File: src/rtl/display_seq_ctrl.sv
// Sequencing controller for the seg7 digit: prescaler time-base, programmable
// period compare, 0..DIGIT_MAX digit register and run/stop/step/clear FSM.
module display_seq_ctrl #(
  parameter logic [23:0] MAX_COUNT = 24'd10_000_000,
  parameter logic [3:0]  DIGIT_MAX = 4'd9
) (
  input  logic        clk,
  input  logic        reset,
  input  logic        cmd_start,
  input  logic        cmd_stop,
  input  logic        cmd_step,
  input  logic        cmd_clear,
  input  logic        cmd_up,
  input  logic [7:0]  period_in,
  input  logic        period_load,
  output logic [3:0]  digit,
  output logic        tick,
  output logic        digit_wrap,
  output logic [1:0]  state,
  output logic [23:0] prescale
);

  localparam logic [1:0] ST_IDLE  = 2'd0;
  localparam logic [1:0] ST_RUN   = 2'd1;
  localparam logic [1:0] ST_PAUSE = 2'd2;
  localparam logic [1:0] ST_STEP  = 2'd3;

  // Command bit order in the sample/prev registers: {clear, stop, start, step}
  logic [3:0]  s_cmd;
  logic [3:0]  p_cmd;
  logic        e_clear;
  logic        e_stop;
  logic        e_start;
  logic        e_step;
  logic [23:0] compare;
  logic [23:0] compare_nxt;
  logic [3:0]  adv_digit;
  logic        adv_wrap;
  logic        terminal;

  assign e_clear  = s_cmd[3] & ~p_cmd[3];
  assign e_stop   = s_cmd[2] & ~p_cmd[2];
  assign e_start  = s_cmd[1] & ~p_cmd[1];
  assign e_step   = s_cmd[0] & ~p_cmd[0];
  assign terminal = (prescale >= compare);

  always_comb begin
    compare_nxt = (period_in == 8'd0) ? MAX_COUNT : {6'b0, period_in, 10'b0};
  end

  // Next digit for one advance; direction is taken straight from cmd_up
  always_comb begin
    adv_digit = digit;
    adv_wrap  = 1'b0;
    if (cmd_up) begin
      if (digit >= DIGIT_MAX) begin
        adv_digit = '0;
        adv_wrap  = 1'b1;
      end else begin
        adv_digit = digit + 4'd1;
      end
    end else if (digit == 4'd0) begin
      adv_digit = DIGIT_MAX;
      adv_wrap  = 1'b1;
    end else begin
      adv_digit = digit - 4'd1;
    end
  end

  always_ff @(posedge clk) begin
    if (reset) begin
      state      <= ST_IDLE;
      digit      <= '0;
      prescale   <= '0;
      tick       <= 1'b0;
      digit_wrap <= 1'b0;
      compare    <= MAX_COUNT;
      s_cmd      <= '0;
      p_cmd      <= '1;
    end else begin
      s_cmd      <= {cmd_clear, cmd_stop, cmd_start, cmd_step};
      p_cmd      <= s_cmd;
      tick       <= 1'b0;
      digit_wrap <= 1'b0;
      if (period_load) begin
        compare <= compare_nxt;
      end
      if (e_clear) begin
        state    <= ST_IDLE;
        digit    <= '0;
        prescale <= '0;
      end else begin
        case (state)
          ST_IDLE: begin
            prescale <= '0;
            // A stop event outranks start/step even where it has no effect
            if (!e_stop) begin
              if (e_start) begin
                state <= ST_RUN;
              end else if (e_step) begin
                state <= ST_STEP;
              end
            end
          end
          ST_RUN: begin
            if (e_stop) begin
              state <= ST_PAUSE;
            end else if (terminal) begin
              prescale   <= '0;
              tick       <= 1'b1;
              digit      <= adv_digit;
              digit_wrap <= adv_wrap;
            end else begin
              prescale <= prescale + 24'd1;
            end
          end
          ST_PAUSE: begin
            if (!e_stop) begin
              if (e_start) begin
                state <= ST_RUN;
              end else if (e_step) begin
                state <= ST_STEP;
              end
            end
          end
          ST_STEP: begin
            digit      <= adv_digit;
            digit_wrap <= adv_wrap;
            state      <= ST_PAUSE;
          end
          default: state <= ST_IDLE;
        endcase
      end
    end
  end

endmodule
File: config.mk
export PLATFORM = asap7
export DESIGN_NAME = display_seq_ctrl
export DESIGN_NICKNAME = d
export VERILOG_FILES = /design/src/rtl/display_seq_ctrl.sv
export SDC_FILE = /design/constraint.sdc
export NUM_CORES = 1
export LEC_CHECK = 0
export BUFFER_PORTS_ARGS = -buffer_cell BUFx2_ASAP7_75t_R
export CAP_MARGIN = 20
export CORE_MARGIN = 1
export CORE_UTILIZATION = 50
export CORNER = TC
export CTS_CLUSTER_DIAMETER = 8
export DETAILED_ROUTE_END_ITERATION = 6
export PLACE_DENSITY = 0.73
export REMOVE_ABC_BUFFERS = 1
export SLEW_MARGIN = 40
export SYNTH_ARGS = -nofsm -noshare
export SYNTH_HDL_FRONTEND = slang
export SYNTH_SLANG_ARGS = --single-unit
File: constraint.sdc
# times in ps, capacitances in fF
create_clock -name clk -period 780 [get_ports clk]
set_input_delay 117 -clock clk [delete_from_list [all_inputs] [get_ports clk]]
set_output_delay 117 -clock clk [all_outputs]
set_load 10 [all_outputs]
==> flow_summary.toml, run 1 <==
[clocking]
post-cts-setup-buffer-count = 0
htreeDepth = 2
clk_path_buf_depth = 2
clock_latency_ps = 56
path_clk_slew_ps = 42
cts_root_buf = "BUFx2"
cts_buffers = 5
cts_tree = "built"
cts.sinks = 49
cts-hold-fix-buffers = 0
cts_resized = 0

[timing]
maxSlewHeadroom_pct = 50.5
max_freq_mhz = 2780
tns_ps = 0
drv_slew = 0
rsz0062_at_grt = "false"
setup_viol = 0
fin_crit_ps = 359
hold_violations = 0
finalCritPeriodShare_pct = 46.1
clock_skew_ps = 5.12
tightest_slew_ps = 158

[route]
vias = 2637
m2_length_um = 259
m3_length_um = 309
drtIter0Drc = 67
wl_per_cell_um = 1.62
viasPerCell = 6.53
postRouteAntennaNets = 0
wirelength_um = 653
dr.pass1.iters = 2
drc = 0
wl_m4_um = 54

[floorplanning]
rows = 32
ios = 48
initial_core_util_pct = 51.0
die_w_um = 10.8
fp.coreArea_um2 = 75.1
die_y_um = 10.8
die_area_um2 = 116

[finish]
nets = 355
final_common_cell = "BUFx2"
antenna_cells = 0
syn2layout_area_growth_pct = 14.0
final_cell_mix = "54 x BUFx2, 49 x DFFHQNx1, 42 x INVx1"
layout-drive-gt1-share_pct = 45.6
design_area_um2 = 43.7

[setup_path]
worst-setup-path-type = "register to register"
crit_end = "prescale[21]"
worstPathArrival_ps = 403
crit_start = "compare[14]"
r2r_slack_ps = 421
rr_worst_depth = 6
worst-path-max-fanout = 23
cp-start-kind = "register"
end_kind = "register"
reg2reg_to = "prescale[21]"
worstPathRequired_ps = 823
reg2reg_from = "compare[14]"

[outcome]
status = "complete, no violations"

[global_route]
grt_util_all_layers_pct = 7.18
grt_pass1_wl_mm = 1.07
grt_pass1_vias = 2503
grt_max_degree = 24
overflow = 0

[placement]
placed_cell_area_um2 = 42.7
globalplace.congestion = 0.539
port-buffer-count = 47
dp.final_hpwl_um = 508

[yosys]
ys.warnings.count = 1
synth_top_area_share_pct = 37.3
synth_cells = 296
synth-seq-cells = 49
syn_area_um2 = 38.3
yosysUniqueCellTypes = 34
async_reset_ff_share_pct = 0
avgSynthCellArea_um2 = 0.130
synth.yosys.seq_area_share_pct = 37.3
ys.flop_type = "DFFHQNx1"
yosysTopAreaCell = "DFFHQNx1"
synth.area.top_cells = "DFFHQNx1 37%, OA21x2 8.3%, XNOR2x2 7.5%"

[pwr]
finalPower_uw = 136
power.density_nw_per_um2 = 3120
power_leakage_nw = 43.0
vdd.ir_drop.worst_mv = 0.981

[min_path]
hold_path_class = "register to register"
min_path_cells = 1

[flow_run]
cap_violations = 0
cell usage after synthesis (all sizes together), types with 2 or more instances:
| library cell | instances |
|---|---|
| AND2 | 14 |
| AND3 | 8 |
| AO21 | 8 |
| AO22 | 3 |
| AO221 | 3 |
| AOI21 | 3 |
| BUF | 11 |
| DFFHQN | 49 |
| INV | 43 |
| NAND2 | 14 |
| NOR2 | 9 |
| NOR3 | 2 |
| OA21 | 31 |
| OA211 | 17 |
| OA22 | 2 |
| OAI21 | 10 |
| OR2 | 11 |
| OR3 | 12 |
| OR4 | 12 |
| OR5 | 6 |
| XNOR2 | 20 |
| XOR2 | 2 |
worst min-delay path by stage:
| stage | startpoint | slack (ps) | endpoint |
|---|---|---|---|
| 4_1_cts | s_cmd[2] | 49 | p_cmd[2] |
| 6_report | s_cmd[2] | 49 | p_cmd[2] |
| 2_1_floorplan | s_cmd[0] | 49 | p_cmd[0] |
| 5_1_grt | s_cmd[1] | 51 | p_cmd[1] |
| 3_3_place_gp | s_cmd[2] | 50 | p_cmd[2] |
| 3_5_place_dp | s_cmd[2] | 50 | p_cmd[2] |
stage by stage:
stage / worst slack [ps] / std cells / hold WS [ps] / utilization [%]
after floorplan: 424 / 285 / 49.5 / -
after global placement: 426 / 396 / 50.3 / 56.9
after detailed placement: 423 / 396 / 50.3 / 56.9
after CTS: 418 / 404 / 49.4 / 58.2
after global routing: 410 / 404 / 51.3 / 58.2
final: 421 / 404 / 49.0 / 58.2
per-layer routing:
metal | global-route usage [%] | part of all wire (%) | vias to the layer above
M7 | 0 | 0 | -
M6 | 0 | 0 | 0
M5 | 2.72 | 4.6 | 0
M4 | 2.51 | 8.3 | 31
M3 | 14.1 | 47 | 115
M2 | 15.8 | 40 | 1392
M1 | - | - | 1099
where the power goes:
part	switching [mW]	total [mW]	internal, mW
Sequential	0.00226	0.0778	0.0755
Clock	0.0229	0.0447	0.0217
Combinational	0.00739	0.0138	0.00635
Total	0.0326	0.136	0.104
sequential cells by signal (all words and copies together), names as in the netlist:
| signal | cells |
|---|---|
| p_cmd | 4 |
| compare | 9 |
| digit | 4 |
| digit_wrap | 1 |
| state | 2 |
| s_cmd | 4 |
| tick | 1 |
| prescale | 24 |
layout make-up:
type	instances	area (µm²)
fillers	413	31.4
multi-input cells	193	21.3
flip-flops and latches	49	14.3
repair buffers	47	3.43
inverters	43	1.90
well taps	64	1.87
clock buffers	8	0.948
worst max-delay path: stages, from the launching register on:
cell	delay [ps]
DFFHQNx1	73
XNOR2x2	41
OA211x2	37
OA211x2	37
OA21x2	30
NOR3x1	76
OA211x2	51
kinds of logic after synthesis:
group | share of synthesized area [%]
buf+inv | 7.26
simple gates | 22.2
compound gates | 24.0
xor+xnor | 9.28
flops | 37.3
No activity file was read; power rests on OpenSTA's default activity.
==> run 2, diff against run 1 <==
Settings changed: PLACE_DENSITY 0.73 to 0.76.
Clock period 780 ps to 325 ps, I/O delays scaled along.
==> flow_summary.toml, run 2 (synthesis results as in run 1) <==
[setup_path]
worst-path-max-fanout = 6
critPathBufInv = 0
critPathTopFamily = "simple AND/OR/NAND/NOR gates"
crit_slowest_cell = "OR5x1"
reg2reg_to = "prescale[23]"
worstPathArrival_ps = 373
r2r_slack_ps = -1
crit_path_frequent_cell = "OR5x1"
worst-setup-path-type = "register to register"
end_kind = "register"
critical_path_depth = 6
path_cells = "OR4x1 > OR5x1 > OR5x1 > OR3x1 > OAI21x1 > OA21x2"
reg2reg_from = "prescale[8]"
rr_worst_depth = 6
critPathMaxStageDelay_ps = 67
worstPathRequired_ps = 371
cp-start-kind = "register"

[route]
drtIter0Drc = 73
wl_per_cell_um = 1.57
dr.pass1.iters = 4
drc = 0
postRouteAntennaNets = 0
vias = 2763
wirelength_um = 666
viasPerCell = 6.53

[timing]
maxSlewHeadroom_pct = 65.9
drv_slew = 0
hold_violations = 0
fin_crit_ps = 326
timing.final.ws_setup_ps = -1.37
finalCritPeriodShare_pct = 100
tightest_slew_ps = 109
clock_skew_ps = 6.69
max_freq_mhz = 3060
rsz0062_at_grt = "true"
setup_viol = 2

[floorplanning]
die_w_um = 10.8
rows = 32
initial_core_util_pct = 51.0
die_area_um2 = 116
die_y_um = 10.8
fp.coreArea_um2 = 75.1
ios = 48

[clocking]
cts_tree = "built"
clk_path_buf_depth = 2
cts.sinks = 49
clock_latency_ps = 57
cts_resized = 0
cts_root_buf = "BUFx2"
htreeDepth = 2
path_clk_slew_ps = 40
cts_buffers = 5

[pwr]
p_clk_share_pct = 30.9
swShare_pct = 24.5
p_int_uw = 242
vdd.ir_drop.worst_mv = 2.48
power_leakage_nw = 46.5
p_seq_share_pct = 57.8
p_switching_uw = 78.6
power.density_nw_per_um2 = 7090
pwr-share-comb_pct = 11.2

[min_path]
min_path_cells = 2
hp-start = "cmd_step"
hold_end = "s_cmd[0]"
hold_path_class = "primary input to register"

[global_route]
overflow = 0
grt_pass1_vias = 2647
grt_util_all_layers_pct = 7.38
grt_pass1_wl_mm = 1.11
grt_max_degree = 24

[placement]
dp_cells = 412
dp.final_hpwl_um = 527
port-buffer-count = 47
placed_cell_area_um2 = 44.2
globalplace.congestion = 0.566

[finish]
regMostFlops = "prescale"
design_area_um2 = 45.3
layout-drive-gt1-share_pct = 48.5
final_util_pct = 60.3
largest_reg_flops = 24
antenna_cells = 0
top_regs = "prescale x24, compare x9"
syn2layout_area_growth_pct = 18.1
final_common_cell = "BUFx2"
fin_cells = 423
nets = 374
final_cell_mix = "54 x BUFx2, 49 x DFFHQNx1, 42 x INVx1"

[outcome]
violations = "setup timing"
status = "finished, violations left"

[flow_run]
cap_violations = 0
## run 2: worst max path at each step
stage	start	to	slack [ps]
global placement	prescale[8]	prescale[19]	1
floorplan	prescale[13]	prescale[21]	-31
CTS	prescale[8]	prescale[23]	0.9
detailed placement	prescale[8]	prescale[23]	-2
global route	prescale[8]	prescale[23]	-7
finish	prescale[8]	prescale[23]	-1
## run 2: worst register-to-register path: cells and delay by family, from the launching register on
family / cells / stage delay (ps)
DFF: 1 / 61
AOI/OAI and AO/OA: 2 / 41
and+or+nand+nor: 4 / 216
## run 2: what timing repair did
item	in CTS	in global routing
hold buffers	0	1
pin swaps	1	4
endpoints found under the setup margin	4	4
setup buffers	1	1
endpoints found under the hold margin	0	1
## run 2: power groups by stage
stage / Clock, mW / Combinational [mW] / Sequential [mW]
3_3_place_gp: 0 / 0.0354 / 0.194
2_1_floorplan: 0 / 0.0254 / 0.194
6_report: 0.0993 / 0.0360 / 0.186
4_1_cts: 0.100 / 0.0359 / 0.186
5_1_grt: 0.105 / 0.0379 / 0.186
3_5_place_dp: 0 / 0.0358 / 0.194
## run 2: stage by stage
stage	TNS, ps	setup WS, ps	total power [mW]	hold slack (ps)
floorplan	-570	-30.9	0.219	49.5
global placement	0	1.19	0.229	50.1
detailed placement	-3.37	-2.10	0.230	50.7
CTS	0	0.853	0.322	0.715
global route	-25.8	-6.64	0.329	0.425
finish	-2.29	-1.37	0.321	4.49
## run 2: final cells by class
| cell class | count | area, µm² |
|---|---|---|
| Clock buffer | 8 | 0.846 |
| Sequential cell | 49 | 14.3 |
| Multi-Input combinational cell | 193 | 21.3 |
| Inverter | 43 | 1.90 |
| Timing Repair Buffer | 66 | 5.13 |
| Fill cell | 381 | 29.8 |
| Tap cell | 64 | 1.87 |
## run 2: per-layer routing
layer | part of all wire [%] | wire (µm) | vias up | track usage [%]
M2 | 39 | 259 | 1460 | 16.7
M1 | - | - | 1136 | -
M4 | 9.0 | 60 | 28 | 2.47
M6 | 0 | 0 | 0 | 0
M3 | 48 | 320 | 139 | 14.4
M5 | 3.9 | 26 | 0 | 2.61
M7 | 0 | 0 | - | 0
